===== src/rtl/fir_pkg.sv =====
// Shared constants for the FIR filter datapath.
// Accumulator/sample widths, coefficient Q-format and clip limits.
package fir_pkg;

    localparam int FIR_ACC_W     = 40;
    localparam int FIR_SAMPLE_W  = 16;
    localparam int FIR_COEF_FRAC = 15;

    // Largest and smallest representable output samples
    localparam logic signed [FIR_SAMPLE_W-1:0] SAT_MAX =
        {1'b0, {(FIR_SAMPLE_W-1){1'b1}}};
    localparam logic signed [FIR_SAMPLE_W-1:0] SAT_MIN =
        {1'b1, {(FIR_SAMPLE_W-1){1'b0}}};

endpackage


===== src/rtl/fir_sat_round.sv =====
// Combinational round-half-up and clip helpers for the quantizer.
// The round path and the clip path are independent so a register fits between.
module fir_sat_round
    import fir_pkg::*;
#(
    parameter  int IN_W  = FIR_ACC_W,
    parameter  int OUT_W = FIR_SAMPLE_W,
    parameter  int SHIFT = FIR_COEF_FRAC,
    localparam int RW    = IN_W + 1 - SHIFT
) (
    input  logic [IN_W-1:0]        din_i,
    output logic signed [RW-1:0]   r_o,
    input  logic [RW-1:0]          r_i,
    output logic [OUT_W-1:0]       q_o,
    output logic                   sat_o
);

    localparam int W1 = IN_W + 1;

    logic signed [IN_W:0] ext;
    logic [RW-OUT_W:0]    top;
    logic                 ovf;

    // One extra bit so adding the half-LSB offset can never overflow
    assign ext = $signed({din_i[IN_W-1], din_i});

    if (SHIFT > 0) begin : g_rnd
        localparam logic signed [IN_W:0] HALF = W1'(1) <<< (SHIFT - 1);
        logic signed [IN_W:0] sum;
        assign sum = ext + HALF;
        assign r_o = RW'(sum >>> SHIFT);
    end else begin : g_pass
        assign r_o = RW'(ext);
    end

    // Bits above the output sign must all match the sign, else clip
    assign top = r_i[RW-1:OUT_W-1];
    assign ovf = (|top) & ~(&top);

    // Select clipped extreme or the in-range low bits
    always_comb begin
        q_o   = r_i[OUT_W-1:0];
        sat_o = 1'b0;
        if (ovf) begin
            sat_o = 1'b1;
            if (r_i[RW-1]) begin
                q_o = {1'b1, {(OUT_W-1){1'b0}}};
            end else begin
                q_o = {1'b0, {(OUT_W-1){1'b1}}};
            end
        end
    end

endmodule


===== src/rtl/fir_output_quantizer.sv =====
// Two-stage round/saturate quantizer on the FIR accumulator stream.
// Optional saturation event counter: define FIR_QUANT_SAT_CNT_EN.
module fir_output_quantizer
    import fir_pkg::*;
#(
    parameter int IN_W  = FIR_ACC_W,
    parameter int OUT_W = FIR_SAMPLE_W,
    parameter int SHIFT = FIR_COEF_FRAC
`ifdef FIR_QUANT_SAT_CNT_EN
    ,
    parameter int CNT_W = 16
`endif
) (
    input  logic             aclk,
    input  logic             areset,
    input  logic             s_axis_data_tvalid,
    output logic             s_axis_data_tready,
    input  logic [IN_W-1:0]  s_axis_data_tdata,
    output logic             m_axis_data_tvalid,
    input  logic             m_axis_data_tready,
    output logic [OUT_W-1:0] m_axis_data_tdata,
    output logic             m_axis_data_tuser
`ifdef FIR_QUANT_SAT_CNT_EN
    ,
    output logic [CNT_W-1:0] sat_count
`endif
);

    localparam int RW = IN_W + 1 - SHIFT;

    logic             en;
    logic [RW-1:0]    r_d, r_q;
    logic             v1_d, v1_q;
    logic             vo_d, vo_q;
    logic [OUT_W-1:0] data_d, data_q;
    logic             user_d, user_q;

    fir_sat_round #(
        .IN_W  (IN_W),
        .OUT_W (OUT_W),
        .SHIFT (SHIFT)
    ) u_sat_round (
        .din_i (s_axis_data_tdata),
        .r_o   (r_d),
        .r_i   (r_q),
        .q_o   (data_d),
        .sat_o (user_d)
    );

    // Whole pipeline advances unless the output slot is full and stalled
    assign en = !vo_q || m_axis_data_tready;

    assign s_axis_data_tready = en && !areset;
    assign v1_d               = s_axis_data_tvalid;
    assign vo_d               = v1_q;

    assign m_axis_data_tvalid = vo_q;
    assign m_axis_data_tdata  = data_q;
    assign m_axis_data_tuser  = user_q;

    // Round stage then saturate stage, both frozen on a stall
    always_ff @(posedge aclk or posedge areset) begin
        if (areset) begin
            r_q    <= '0;
            v1_q   <= 1'b0;
            vo_q   <= 1'b0;
            data_q <= '0;
            user_q <= 1'b0;
        end else if (en) begin
            r_q    <= r_d;
            v1_q   <= v1_d;
            vo_q   <= vo_d;
            data_q <= data_d;
            user_q <= user_d;
        end
    end

`ifdef FIR_QUANT_SAT_CNT_EN
    logic [CNT_W-1:0] cnt_d, cnt_q;

    // Count clipped samples as they leave; hold at all-ones
    always_comb begin
        cnt_d = cnt_q;
        if (vo_q && m_axis_data_tready && user_q && !(&cnt_q)) begin
            cnt_d = cnt_q + CNT_W'(1);
        end
    end

    // Counter register, cleared only by reset
    always_ff @(posedge aclk or posedge areset) begin
        if (areset) begin
            cnt_q <= '0;
        end else begin
            cnt_q <= cnt_d;
        end
    end

    assign sat_count = cnt_q;
`endif

endmodule


===== config.mk =====
export PLATFORM = asap7
export DESIGN_NAME = fir_output_quantizer
export DESIGN_NICKNAME = d
export VERILOG_FILES = /design/src/rtl/fir_pkg.sv /design/src/rtl/fir_sat_round.sv /design/src/rtl/fir_output_quantizer.sv
export SDC_FILE = /design/constraint.sdc
export NUM_CORES = 1
export LEC_CHECK = 0
export ABC_AREA = 1
export BUFFER_PORTS_ARGS = -buffer_cell BUFx2_ASAP7_75t_R
export CAP_MARGIN = 10
export CELL_PAD_IN_SITES_DETAIL_PLACEMENT = 0
export CELL_PAD_IN_SITES_GLOBAL_PLACEMENT = 1
export CORE_MARGIN = 2
export CORE_UTILIZATION = 45
export CORNER = TC
export CTS_CLUSTER_SIZE = 20
export DETAILED_ROUTE_END_ITERATION = 6
export HOLD_SLACK_MARGIN = 12.0
export PLACE_DENSITY_LB_ADDON = 0.12
export SYNTH_ARGS = -nofsm -noshare
export SYNTH_HDL_FRONTEND = slang
export SYNTH_SLANG_ARGS = --single-unit

===== constraint.sdc =====
# times in ps, capacitances in fF
create_clock -name aclk -period 275 [get_ports aclk]
set_clock_uncertainty 15 [all_clocks]
set_input_delay 41.25 -clock aclk [delete_from_list [all_inputs] [get_ports aclk]]
set_output_delay 41.25 -clock aclk [all_outputs]
set_load 0.5 [all_outputs]

# --- Word-level counts from Yosys, hierarchy flattened ---
# Index checks and enable logic that the tools add are counted.
word_totals:
  reg_bits: 45
  latchBits: 0
  ramBits: 0
  romBits: 0
  elab_cells: 17
  n_memories: 0
classes:
  n_addsub: 1
  multipliers: 0
  div: 0
  order_cmp: 0
  eq_ne: 0
  n_shift: 0
  mux: 3
  n_bitwise: 2
  n_reduce_logical: 6
ops:
  columns: ["operator", "count"]
  rows:
  - ["adder 40 x 16 -> 41 bit, second input constant", 1]
  - ["two-way mux 16 bit", 2]
  - ["AND reduction 11 bit", 1]
  - ["OR reduction 11 bit", 1]
  - ["zero test 1 bit", 2]
  - ["AND 1 bit", 1]
  - ["logical AND 1 bit", 1]
  - ["logical OR 1 bit", 1]
  - ["two-way mux 1 bit", 1]
  - ["NOT 1 bit", 1]

# --- Logic depth before layout (Yosys ltp) ---
# Gate-level depths: netlist of the first run.
logic_depth:
  word_depth: 4
  depth_mapped: 9

# --- By module ---
# A second synthesis of the first run with hierarchy kept.
unflattened:
  hier_cells: 390
  hier_area_um2: 52.896
by_module_without_submodules:
  columns: ["mod", "instances", "cells_per_inst", "area_each_um2"]
  rows:
  - ["fir_output_quantizer", 1, 197, 31.857]
  - ["fir_sat_round", 1, 193, 21.039]

# --- Least setup slack after synthesis of the first run ---
# No wires, ideal clock.
synth_timing:
  kind: "flip-flop to flip-flop"
  from: "register r_q[25]"
  to: "register data_q[5], in the netlist m_axis_data_tdata[5]"
  setup_ps: 26.8
  arrival_ps: 210.7
  required_ps: 233.2
  setup_slack_ps: 22.5
  path_stages_with_launch: 10
  n_path_buf: 2
  cell_sequence: "DFFASRHQNx1 > BUFx6f > NOR2x1 > NAND2x1 > NOR2x1 > NAND2x2 > AOI21x1 > BUFx6f > AOI21x1 > NAND2x1"
synth_via:
  elab_chain_cells: 4
  word_cells_on_any_way: 6
  classes_between: "mux (2); bitwise (2); reduce/logical (2)"
synth_rtl:
  columns: ["item", "line_no", "source"]
  rows:
  - ["start, declared", "fir_output_quantizer.sv:32", "logic [RW-1:0] r_d, r_q;"]
  - ["start signal, assigned", "fir_output_quantizer.sv:70", "r_q <= r_d;"]
  - ["AND reduction 11 bit", "fir_sat_round.sv:38", "assign ovf = (|top) & ~(&top);"]
  - ["NOT 1 bit", "fir_sat_round.sv:38", null]
  - ["AND 1 bit", "fir_sat_round.sv:38", null]
  - ["two-way mux 16 bit *", "fir_sat_round.sv:44", "if (ovf) begin"]
  - ["end signal, assigned", "fir_output_quantizer.sv:73", "data_q <= data_d;"]
  - ["end, declared", "fir_output_quantizer.sv:35", "logic [OUT_W-1:0] data_d, data_q;"]
# Mark *: on every way between the ends. The rest lies on a longest branch, timed or not.
# A chain may end at the register's enable or synchronous reset.

# --- Final worst setup path of the first run ---
layout_timing:
  from: "register r_q[25]"
  to: "register data_q[10], in the netlist m_axis_data_tdata[10]"
# The elaborated chain is that of the path after synthesis.

==> summary.md, run 1 <==
| Metric | Value |
|---|---|
| Result of the run | complete, no violations |
| Number of synthesized register bits | 45 |
| Share of Yosys cell area claimed by the top area cell type | 39.04% |
| Fraction of final layout cells sized beyond drive strength 1 | 33.33% |
| Overall track demand over capacity in global routing | 5.374% |
| Total gr overflow | 0 |
| Total number of clock tree sinks | 45 |
| Final period utilization | 96.72% |
| Max incr delay on CP | between 70 and 80 ps |
| Max H-tree Level | 2 |
| Dominant combinational cell family by area after synthesis | simple AND/OR/NAND/NOR gates |
| DRT iter0 DRCs | 83 |
| Crit path cell chain | NOR2x1 -> NAND2x1 -> NOR2x1 -> NAND2x2 -> AND2x4 -> NAND3x1 -> NAND2x1 |
| Yosys synthesis warning count | 1 |
| Worst slew margin relative to its limit | a little under three fifths |
| Count of buffer and inverter cells on the critical path | 0 |
| DRC viols | 0 |
| Actual slew at the worst max-slew pin | 140.1 ps |
| Setup crit start kind | flip-flop |
| Worst min path class | input port to flip-flop |
| Final hold violations | 0 |
| Setup crit end kind | flip-flop |
| # diodes | 0 |
| Number of logic stages on the critical path including buffering | 7 |
| Total length of routed wires | about 860 um |
| Arithmetic-cell share of the synthesized area counting full adders, half adders and majority gates | 0% |
| Gate count after technology mapping | 331 |
| Die boundary height | 13.85 um |
| Power Dens Cells | 8738 nW/um2 |
| Max IR drop VDD | roughly 2.8 mV |
| Setup-failing EPs final | 0 |
| Pin count of the biggest net entering global routing | between 40 and 50 |
| Asr flop ratio synth | between 90% and 100% |
| Number of global-route vias before repair | 2775 |
| Horiz. Die Dim | 13.85 um |
| Xor/xnor cell area share of the yosys netlist | about 5.1% |
| Fin crit period | 266.0 ps |
| Max-slew violation count | 0 |
| Number of detailed-route iterations in the first pass | 2 |
| Clock latency at the later pin of the worst-skew pair | between 50 and 60 ps |
| Cell at the root of the clock tree | BUFx2_ASAP7_75t_R |
| Startpoint of the most critical register-to-register path | r_q[25] |
| Crit path launch | r_q[25] |
| Dominant cell type by area after synthesis | DFFASRHQNx1_ASAP7_75t_R |
| Count of boundary I/O pins | 63 |
| Cell with the biggest individual delay on the critical path | DFFASRHQNx1_ASAP7_75t_R |
| Most repeated cell in the gate-level netlist after synthesis | NAND2x1_ASAP7_75t_R |
| Maximum frequency from static timing analysis | around 3.8 GHz |
| Number of vias per cell after detailed routing | 5.660 |
| Clk slew on worst S/H paths | 41 ps |
| Inserted Clock Buffers | 5 |
| M3 Wirelength | 409 um |
| Data required, critical path | roughly 300 ps |
| Std cell rows | 35 |
| M2 routed wirelength after detailed routing | 377 um |
| Most frequent cells after synthesis | NAND2x1_ASAP7_75t_R, DFFASRHQNx1_ASAP7_75t_R, INVx1_ASAP7_75t_R, NOR2x1_ASAP7_75t_R, AND2x2_ASAP7_75t_R |
| Remaining antenna violation count after routing | 0 |
| R2R depth | 7 |
| Critical Path AT | between 200 and 300 ps |
| Die footprint | 191.9 um2 |
| Biggest area contributors in the synthesized netlist | DFFASRHQNx1_ASAP7_75t_R, NAND2x1_ASAP7_75t_R, NOR2x1_ASAP7_75t_R |
| Share of power burned in registers | 45.1% |
| Hold Crit Depth | 3 |
| HPWL after DPL | 663.8 um |
| Mean Syn Cell Area | 0.1320 um2 |
| Start point of the worst min-delay path | s_axis_data_tdata[30] |
| Internal power of the cells | about 0.31 mW |
| M4 wire length | between 50 and 60 um |
| Synthesized cell area | ~44 um2 |
| Maximum buffer depth of the clock tree | 2 |
| Minimum setup slack among reg-to-reg paths | 9 ps |
| Main synth FF type | DFFASRHQNx1_ASAP7_75t_R |
| Top fanout value on the critical path | 7 |
| Total Nets Final | 506 |
| Static Leakage | roughly 36 nW |
| Vias post-DR | 3011 |
| Clock network fraction of total power | around 20% |
| Effective utilization at floorplan | 47.31% |
| Input/output buffers | 48 |
| Global-route wire length before repair | 1367 um |
| Switch Pwr | 0.1658 mW |
| Compound-gate portion of the synthesized area | 14.18% |
| Sw frac | 34.74% |
| RSZ-0062 raised after global routing | no |
| Post-detailed-route wirelength per cell | 1.620 um |
| Gate family responsible for the most delay along the worst path | simple AND/OR/NAND/NOR gates |
| Share of the yosys chip area belonging to registers | 39.04% |
| Weighted congestion at the end of routability-driven global placement | 0.5300 |
| TritonCTS clock tree | done |
| Overall Power | 0.4771 mW |
| Post-synthesis cell type count | 26 |
| Relative area change from synthesis to final layout | 24.96% |
| Category of the critical setup timing path | flip-flop to flip-flop |
| Core Area | 92.36 um2 |
| Max-cap check violation count | 0 |
| Comb pwr share | 34.7% |
| Sum Neg Setup Slack | 0 ps |
| Area fraction in and, or, nand and nor cells after synthesis | between 30% and 40% |
layer usage:
layer	vias to the layer above	global-route usage [%]	share of wire, %
M1	1240	-	-
M2	1635	12.76	44
M3	108	10.15	47
M4	28	1.787	5.9
M5	0	1.538	2.8
M6	0	0	0
M7	-	0	0
layout make-up:
class,count,area (um2)
fillers,561,37.76
multi-input cells,231,23.84
flip-flops and latches,45,17.06
repair buffers,89,7.071
well taps,70,2.041
inverters,45,1.983
tie cells,45,1.968
clock buffers,6,0.5686
clock inverters,1,0.07290
registers in the layout (all words and copies together), names as in the netlist:
register	cells
r_q	26
m_axis_data_tdata	16
m_axis_data_tuser	1
m_axis_data_tvalid	1
v1_q	1
power by group through the flow:
| stage | clock (mW) | combinational (mW) | sequential [mW] |
|---|---|---|---|
| 2_1_floorplan | 0 | 0.113 | 0.218 |
| 4_1_cts | 0.0985 | 0.160 | 0.215 |
| 3_3_place_gp | 0 | 0.151 | 0.221 |
| 3_5_place_dp | 0 | 0.152 | 0.221 |
| 6_report | 0.0964 | 0.165 | 0.215 |
| 5_1_grt | 0.104 | 0.177 | 0.217 |
kinds of logic after synthesis:
| logic type | Yosys count |
|---|---|
| AND/OR/NAND/NOR | 158 |
| AO/OA/AOI/OAI | 58 |
| buffers and inverters | 55 |
| flip-flops | 45 |
| XOR/XNOR | 14 |
| other | 1 |
layout by cell type (no fill, tap or decap):
cell                     Yosys  final
AND2x2_ASAP7_75t_R          30     30
AND2x4_ASAP7_75t_R           1      1
AND3x1_ASAP7_75t_R           6      6
AO21x1_ASAP7_75t_R          21     21
AO22x1_ASAP7_75t_R           1      1
AOI21x1_ASAP7_75t_R         24     24
BUFx10_ASAP7_75t_R           0      1
BUFx12f_ASAP7_75t_R          0      1
BUFx2_ASAP7_75t_R            3     79
BUFx3_ASAP7_75t_R            5     10
BUFx4_ASAP7_75t_R            0      1
BUFx6f_ASAP7_75t_R           2      3
DFFASRHQNx1_ASAP7_75t_R     45     45
INVx1_ASAP7_75t_R           45     44
INVx2_ASAP7_75t_R            0      1
INVx3_ASAP7_75t_R            0      1
NAND2x1_ASAP7_75t_R         55     55
NAND2x2_ASAP7_75t_R          4      4
NAND3x1_ASAP7_75t_R          2      3
NAND3x2_ASAP7_75t_R          2      2
NOR2x1_ASAP7_75t_R          35     35
NOR2x2_ASAP7_75t_R           2      2
NOR3x1_ASAP7_75t_R           6      6
OAI21x1_ASAP7_75t_R         11     11
OAI22x1_ASAP7_75t_R          1      1
OR2x2_ASAP7_75t_R            4      4
OR3x1_ASAP7_75t_R           10     10
OR4x1_ASAP7_75t_R            1      1
TIEHIx1_ASAP7_75t_R          1     45
XNOR2x2_ASAP7_75t_R          5      5
XOR2x2_ASAP7_75t_R           9      9
worst paths after layout:
check / endpoint
setup / recovery: m_axis_data_tdata[10]
hold / removal: r_q[15]
setup reg to reg: m_axis_data_tdata[10]
hold reg to reg: r_q[1]
max in group asynchronous: m_axis_data_tdata[11]
min in group asynchronous: r_q[25]
worst min-delay path, stage by stage:
cell and delay [ps]:
BUFx2_ASAP7_75t_R 19, XNOR2x2_ASAP7_75t_R 28, AO21x1_ASAP7_75t_R 20
per-stage QoR:
step                      instances  hold slack, ps  util (%)  area (um2)  setup slack [ps]
after floorplan                 375           32.75         -       45.62             22.45
after global placement          492           41.54     55.30       51.07             15.42
after detailed placement        492           42.36     55.30       51.07             12.77
after CTS                       522           12.57     58.00       53.57            0.7177
after global routing            532           12.35     59.12       54.60            0.6344
final                           532           15.60     59.12       54.60             9.017
repair_timing:
item                                    CTS  global route
gates resized for setup                   4             2
hold buffers                             23             3
setup buffers                             0             5
endpoints found under the setup margin    1             2
hold endpoints to repair                 24             3
cloned                                    0             2
pin swaps                                 0             3
(Power assumes the default switching activity.)
==> run 2, diff against run 1 <==
--- a/config.mk
+++ b/config.mk
@@ -11,7 +11,7 @@
 export CELL_PAD_IN_SITES_DETAIL_PLACEMENT = 0
 export CELL_PAD_IN_SITES_GLOBAL_PLACEMENT = 1
 export CORE_MARGIN = 2
-export CORE_UTILIZATION = 45
+export CORE_UTILIZATION = 40
 export CORNER = TC
 export CTS_CLUSTER_SIZE = 20
 export DETAILED_ROUTE_END_ITERATION = 6
==> constraint.sdc (replaced) <==
# times in ps, capacitances in fF
create_clock -name aclk -period 210 [get_ports aclk]
set_clock_uncertainty 15 [all_clocks]
set_input_delay 31.5 -clock aclk [delete_from_list [all_inputs] [get_ports aclk]]
set_output_delay 31.5 -clock aclk [all_outputs]
set_load 0.5 [all_outputs]
==> summary.md, run 2 (synthesis results as in run 1) <==
| Metric | Value |
|---|---|
| M4 wire length | 63 um (+24%) |
| Weighted congestion at the end of routability-driven global placement | 0.5427 (+2.4%) |
| Worst flop-to-flop path endpoint | m_axis_data_tdata[2] |
| Top fanout value on the critical path | 5 (-2) |
| Inserted Clock Buffers | 5 (unchanged) |
| Final hold violations | 0 (unchanged) |
| Number of global-route vias before repair | 3143 (+13%) |
| HPWL after DPL | 729.7 um (+9.9%) |
| Comb pwr share | 38.8% (+4.1 points) |
| Critical Path AT | 284 ps (-4 ps) |
| DRT iter0 DRCs | 39 (-53%) |
| Number of flip-flops under the largest register name | 26 (unchanged) |
| Remaining antenna violation count after routing | 0 (unchanged) |
| Data required, critical path | 237 ps (-60 ps) |
| Clock latency at the later pin of the worst-skew pair | 57 ps (about the same) |
| Fin crit period | 257.2 ps (-8.812 ps) |
| Max H-tree Level | 2 (unchanged) |
| Overall track demand over capacity in global routing | 5.697% (+0.32 points) |
| Maximum buffer depth of the clock tree | 2 (unchanged) |
| Startpoint of the most critical register-to-register path | r_q[25] |
| Setup crit start kind | flip-flop |
| Violated checks | negative setup slack |
| Internal power of the cells | 0.4823 mW (+55%) |
| Input/output buffers | 48 (unchanged) |
| Max IR drop VDD | 4.883 mV (+77%) |
| M3 Wirelength | 458 um (+12%) |
| Total number of clock tree sinks | 45 (unchanged) |
| Switch Pwr | 0.2380 mW (+44%) |
| Number of detailed-route iterations in the first pass | 3 (+1) |
| Actual slew at the worst max-slew pin | 90.25 ps (-49.84 ps) |
| Cell at the root of the clock tree | BUFx2_ASAP7_75t_R |
| Core Area | 106.4 um2 (+15%) |
| Sw frac | 33.04% (-1.7 points) |
| Setup crit end kind | flip-flop |
| R2R depth | 7 (unchanged) |
| Max-cap check violation count | 0 (unchanged) |
| Vias post-DR | 3315 (+10%) |
| Maximum frequency from static timing analysis | 3.888 GHz (+3.4%) |
| Worst min path class | input port to flip-flop |
| M2 routed wirelength after detailed routing | 410 um (+8.8%) |
| Total gr overflow | 0 (unchanged) |
| RSZ-0062 raised after global routing | yes |
| Relative area change from synthesis to final layout | 43.64% |
| Worst slew margin relative to its limit | 71.80% (+16 points) |
| Clock network fraction of total power | 22.0% (+1.8 points) |
| Die boundary height | 14.45 um (+4.3%) |
| Fraction of final layout cells sized beyond drive strength 1 | 42.42% (+9.1 points) |
| Power Dens Cells | 11480 nW/um2 (+31%) |
| Global-route wire length before repair | 1565 um (+14%) |
| Commonest cells after routing, fill and taps aside | BUFx2_ASAP7_75t_R, NAND2x1_ASAP7_75t_R, BUFx3_ASAP7_75t_R |
| Static Leakage | 48.72 nW (+35%) |
| Die footprint | 208.8 um2 (+8.8%) |
| Category of the critical setup timing path | flip-flop to flip-flop |
| Number of vias per cell after detailed routing | 5.553 (-1.9%) |
| Sum Neg Setup Slack | -1085 ps (-1085 ps) |
| Share of power burned in registers | 39.3% (-5.8 points) |
| TritonCTS clock tree | done |
| Final critical-path setup slack | -47.17 ps (-56.19 ps) |
| Minimum setup slack among reg-to-reg paths | -47 ps (-56 ps) |
| Std cell rows | 38 (+8.6%) |
| Most common library cell in the layout ignoring fill and taps | BUFx2_ASAP7_75t_R |
| # diodes | 0 (unchanged) |
| Top routing layer in use | M5 |
| Setup-failing EPs final | 40 (+40) |
| Post-detailed-route wirelength per cell | 1.615 um (-0.34%) |
| Most flop-heavy register | r_q |
| Count of boundary I/O pins | 63 (unchanged) |
| Final period utilization | 122.5% (+26 points) |
| Pre-CTS setup slack | -50.66 ps (-63.43 ps) |
| Capturing element of the worst setup path | m_axis_data_tdata[2] |
| Pin count of the biggest net entering global routing | 27 (-41%) |
| Horiz. Die Dim | 14.45 um (+4.3%) |
| Result of the run | finished, violations left |
| Crit path launch | r_q[25] |
| Total length of routed wires | 964 um (+12%) |
| Effective utilization at floorplan | 41.08% (-6.2 points) |
| Max-slew violation count | 0 (unchanged) |
| DRC viols | 0 (unchanged) |
| Clk slew on worst S/H paths | 41 ps (about the same) |
| Total Nets Final | 564 (+11%) |
## run 2: cell count changes in the layout (fill, tap and decap cells not counted), moves of 2 or more
cell	change
BUFx3_ASAP7_75t_R	+38
AND2x4_ASAP7_75t_R	+7
NOR2x2_ASAP7_75t_R	+3
INVx1_ASAP7_75t_R	-2
BUFx2_ASAP7_75t_R	+3
BUFx12f_ASAP7_75t_R	+6
NOR2x1_ASAP7_75t_R	-3
AND2x2_ASAP7_75t_R	-7
BUFx8_ASAP7_75t_R	+2
BUFx6f_ASAP7_75t_R	+11
## run 2: power by group through the flow
stage                     Sequential [mW]  Clock, mW  Combinational [mW]
after detailed placement            0.290          0               0.218
after global routing                0.285      0.168               0.296
after CTS                           0.283      0.161               0.263
after floorplan                     0.286          0               0.151
final                               0.283      0.158               0.279
after global placement              0.290          0               0.217
## run 2: layout make-up
type / instances / area (um2)
Multi-Input combinational cell: 231 / 24.63
Inverter: 45 / 2.143
Timing Repair inverter: 1 / 0.1458
Fill cell: 634 / 43.61
Sequential cell: 45 / 17.06
Clock buffer: 8 / 0.9185
Tap cell: 76 / 2.216
Tie cell: 45 / 1.968
Timing Repair Buffer: 146 / 13.69
## run 2: critical path: stages (launching register included)
cell                     delay [ps]
DFFASRHQNx1_ASAP7_75t_R          85
NOR2x2_ASAP7_75t_R               19
NAND2x1_ASAP7_75t_R              15
NOR2x1_ASAP7_75t_R               16
NAND2x2_ASAP7_75t_R              19
AND2x4_ASAP7_75t_R               28
AOI21x1_ASAP7_75t_R              25
AOI21x1_ASAP7_75t_R              18
## run 2: through the flow
stage	hold slack [ps]	instances	total power [mW]	area (um2)	util, %
after floorplan	23.00	375	0.4375	45.84	-
after global placement	41.29	534	0.5065	54.84	51.55
after detailed placement	41.76	534	0.5078	54.84	51.55
after CTS	12.94	591	0.7077	61.19	57.52
after global routing	12.56	597	0.7486	62.77	59.00
final	15.72	597	0.7203	62.77	59.00
## run 2: worst min path at each step
stage | start | endpoint | slack, ps | cells after the start
6_report | s_axis_data_tdata[36] | r_q[21] | 16 | 5
5_1_grt | s_axis_data_tdata[27] | r_q[12] | 13 | 4
4_1_cts | s_axis_data_tdata[36] | r_q[21] | 13 | 5
3_5_place_dp | s_axis_data_tvalid | v1_q | 42 | 2
3_3_place_gp | s_axis_data_tvalid | v1_q | 41 | 2
2_1_floorplan | s_axis_data_tdata[18] | r_q[3] | 23 | 2
## run 2: what timing repair did
action                                  CTS  global route
pin swaps                                 9            14
gates resized for setup                  32            30
endpoints found under the setup margin   36            47
hold buffers                             34             1
cloned                                    3             0
setup buffers                            12             7
endpoints found under the hold margin    66             1
## run 2: per-layer routing
layer | vias to the layer above | track usage [%]
M1 | 1356 | -
M2 | 1783 | 13.47
M3 | 150 | 11.01
M4 | 26 | 1.644
M5 | 0 | 1.643
M6 | 0 | 0
M7 | - | 0
==> run 3, diff against run 2 <==
--- a/config.mk
+++ b/config.mk
@@ -15,6 +15,7 @@
 export CORNER = TC
 export CTS_CLUSTER_SIZE = 20
 export DETAILED_ROUTE_END_ITERATION = 6
+export GPL_TIMING_DRIVEN = 0
 export HOLD_SLACK_MARGIN = 12.0
 export PLACE_DENSITY_LB_ADDON = 0.12
 export SYNTH_ARGS = -nofsm -noshare
==> constraint.sdc (replaced) <==
# times in ps, capacitances in fF
create_clock -name aclk -period 210 [get_ports aclk]
set_clock_uncertainty 15 [all_clocks]
set_input_delay 10.5 -clock aclk [delete_from_list [all_inputs] [get_ports aclk]]
set_output_delay 10.5 -clock aclk [all_outputs]
set_load 0.5 [all_outputs]
==> summary.md, run 3 (synthesis results as in run 1) <==
| Metric | Value |
|---|---|
| Result of the run | finished, violations left |
| Violated checks | negative setup slack |
| Number of flip-flops under the largest register name | 26 (unchanged) |
| Most common library cell in the layout ignoring fill and taps | BUFx2_ASAP7_75t_R |
| DRC viols | 0 (unchanged) |
| Setup crit start kind | flip-flop |
| Inserted Clock Buffers | 5 (unchanged) |
| R2R depth | 8 (+1) |
| Total Nets Final | 592 (+5.0%) |
| Fraction of final layout cells sized beyond drive strength 1 | 46.27% (+3.8 points) |
| # diodes | 0 (unchanged) |
| Fin crit period | 265.5 ps (+8.376 ps) |
| Static Leakage | 48.70 nW (about the same) |
| Data required, critical path | 234 ps (-3 ps) |
| Startpoint of the most critical register-to-register path | r_q[15] |
| Top fanout value on the critical path | 6 (+1) |
| TritonCTS clock tree | done |
| Die footprint | 208.8 um2 (unchanged) |
| Pin count of the biggest net entering global routing | 27 (unchanged) |
| Core Area | 106.4 um2 (unchanged) |
| Number of global-route vias before repair | 3327 (+5.9%) |
| Std cell rows | 38 (unchanged) |
| Overall Power | 0.6960 mW (-3.4%) |
| Power Dens Cells | 10790 nW/um2 (-6.0%) |
| Relative area change from synthesis to final layout | 47.68% |
| Most flop-heavy register | r_q |
| DRT iter0 DRCs | 31 (-21%) |
| Global-route wire length before repair | 1638 um (+4.7%) |
| Count of boundary I/O pins | 63 (unchanged) |
| Hold Crit Depth | 6 (+1) |
| Worst flop-to-flop path endpoint | m_axis_data_tdata[6] |
| Number of vias per cell after detailed routing | 5.493 (-1.1%) |
| Remaining antenna violation count after routing | 0 (unchanged) |
| Number of inserted filler cells in the final layout | 665 (+4.9%) |
| Terminating pin of the worst hold path | r_q[16] |
| Start point of the worst min-delay path | s_axis_data_tdata[31] |
| Max IR drop VDD | 4.547 mV (-6.9%) |
| Setup-failing EPs final | 46 (+15%) |
| Max H-tree Level | 2 (unchanged) |
| HPWL after DPL | 721.1 um (-1.2%) |
| Effective utilization at floorplan | 41.08% (unchanged) |
| Final period utilization | 126.5% (+4.0 points) |
| Post-layout instance area | 64.53 um2 (+2.8%) |
| Final critical-path setup slack | -55.55 ps (-8.376 ps) |
| Die boundary height | 14.45 um (unchanged) |
| Clock latency at the later pin of the worst-skew pair | 55 ps (about the same) |
| Maximum buffer depth of the clock tree | 2 (unchanged) |
| Placed cell area | 51.82 um2 (-5.5%) |
| Worst min path class | input port to flip-flop |
| Vias post-DR | 3433 (+3.6%) |
| Overall track demand over capacity in global routing | 5.993% (+0.30 points) |
| Minimum setup slack among reg-to-reg paths | -56 ps (-8 ps) |
| Horiz. Die Dim | 14.45 um (unchanged) |
| Total number of clock tree sinks | 45 (unchanged) |
| Final hold violations | 0 (unchanged) |
| Setup crit end kind | flip-flop |
| Total gr overflow | 0 (unchanged) |
| Maximum frequency from static timing analysis | 3.766 GHz (-3.2%) |
| Actual slew at the worst max-slew pin | 91.24 ps (+0.9843 ps) |
| Number of detailed-route iterations in the first pass | 3 (unchanged) |
| Max-slew violation count | 0 (unchanged) |
| Total length of routed wires | 1025 um (+6.3%) |
| Post-detailed-route wirelength per cell | 1.640 um (+1.6%) |
| Clk slew on worst S/H paths | 38 ps (-2 ps) |
| Max-cap check violation count | 0 (unchanged) |
| Cell at the root of the clock tree | BUFx2_ASAP7_75t_R |
| Weighted congestion at the end of routability-driven global placement | 0.5340 (-1.6%) |
| Critical Path AT | 289 ps (+5 ps) |
| Input/output buffers | 47 (-2.1%) |
| Commonest cells after routing, fill and taps aside | BUFx2_ASAP7_75t_R, NAND2x1_ASAP7_75t_R, DFFASRHQNx1_ASAP7_75t_R, TIEHIx1_ASAP7_75t_R, INVx1_ASAP7_75t_R |
| Category of the critical setup timing path | flip-flop to flip-flop |
| Worst slew margin relative to its limit | 71.49% (-0.31 points) |
| RSZ-0062 raised after global routing | yes |
## run 3: changes by cell type in the layout (fill, tap and decap cells not counted), moves of 2 or more
cell                 previous run  this run
NOR2x2_ASAP7_75t_R              5         8
NAND2x2_ASAP7_75t_R             5         7
BUFx8_ASAP7_75t_R               2         0
BUFx2_ASAP7_75t_R              82       145
BUFx3_ASAP7_75t_R              48        13
NAND2x1_ASAP7_75t_R            54        52
BUFx6f_ASAP7_75t_R             14        16
NOR2x1_ASAP7_75t_R             32        29
## run 3: layout make-up
type                            instances  area (um2)  share of cell area [%]
Tap cell                               76       2.216                   3.434
Multi-Input combinational cell        231       24.86                   38.52
Buffer                                  8       1.458                   2.259
Tie cell                               45       1.968                   3.050
Sequential cell                        45       17.06                   26.43
Timing Repair Buffer                  167       14.27                   22.12
Inverter                               45       2.114                   3.276
Clock buffer                            8      0.5832                  0.9038
## run 3: routing by layer
metal  GRT usage (%)  up-vias  routed length (um)
M7                 0        -                   0
M6                 0        0                   0
M5             1.720        0                  34
M4             1.793       26                  73
M3             12.13      133                 495
M2             13.51     1862                 422
M1                 -     1412                   -
## run 3: worst max-delay path by stage
stage,start,endpoint,slack [ps],cells past startpoint
global placement,r_q[15],m_axis_data_tdata[12],-60,7
detailed placement,r_q[15],m_axis_data_tdata[12],-61,7
floorplan,r_q[25],m_axis_data_tdata[10],-41,8
finish,r_q[15],m_axis_data_tdata[6],-56,8
global route,r_q[15],m_axis_data_tdata[2],-66,7
CTS,r_q[15],m_axis_data_tdata[3],-58,7
## run 3: timing repair
| action | CTS | global route |
|---|---|---|
| setup endpoints to repair | 46 | 43 |
| setup buffers | 11 | 17 |
| hold buffers | 88 | 4 |
| gates cloned | 4 | 1 |
| endpoints found under the hold margin | 74 | 4 |
| pin swaps | 14 | 18 |
| resized for setup | 44 | 31 |
## run 3: power by group
part	switching [mW]	leakage [nW]	internal [mW]
sequential	0.0225	7.99	0.260
clock	0.0787	0.546	0.0382
combinational	0.138	40.2	0.158
## run 3: critical path, cell delays in order, from the launching register on
cell	delay (ps)
DFFASRHQNx1_ASAP7_75t_R	88
NOR2x2_ASAP7_75t_R	16
NAND2x1_ASAP7_75t_R	12
NOR2x1_ASAP7_75t_R	16
NAND2x2_ASAP7_75t_R	17
AOI21x1_ASAP7_75t_R	25
BUFx3_ASAP7_75t_R	32
AOI21x1_ASAP7_75t_R	12
NAND2x1_ASAP7_75t_R	13
## run 3: stage by stage
step | TNS [ps] | cells | worst slack (ps) | utilization [%] | hold slack, ps
floorplan | -702.5 | 375 | -40.52 | - | 2.001
global placement | -1604 | 498 | -60.02 | 48.40 | 20.40
detailed placement | -1616 | 499 | -60.86 | 48.71 | 20.57
CTS | -1347 | 610 | -58.48 | 58.42 | 12.00
global route | -1708 | 625 | -65.97 | 60.66 | 12.11
finish | -1388 | 625 | -55.55 | 60.66 | 14.35
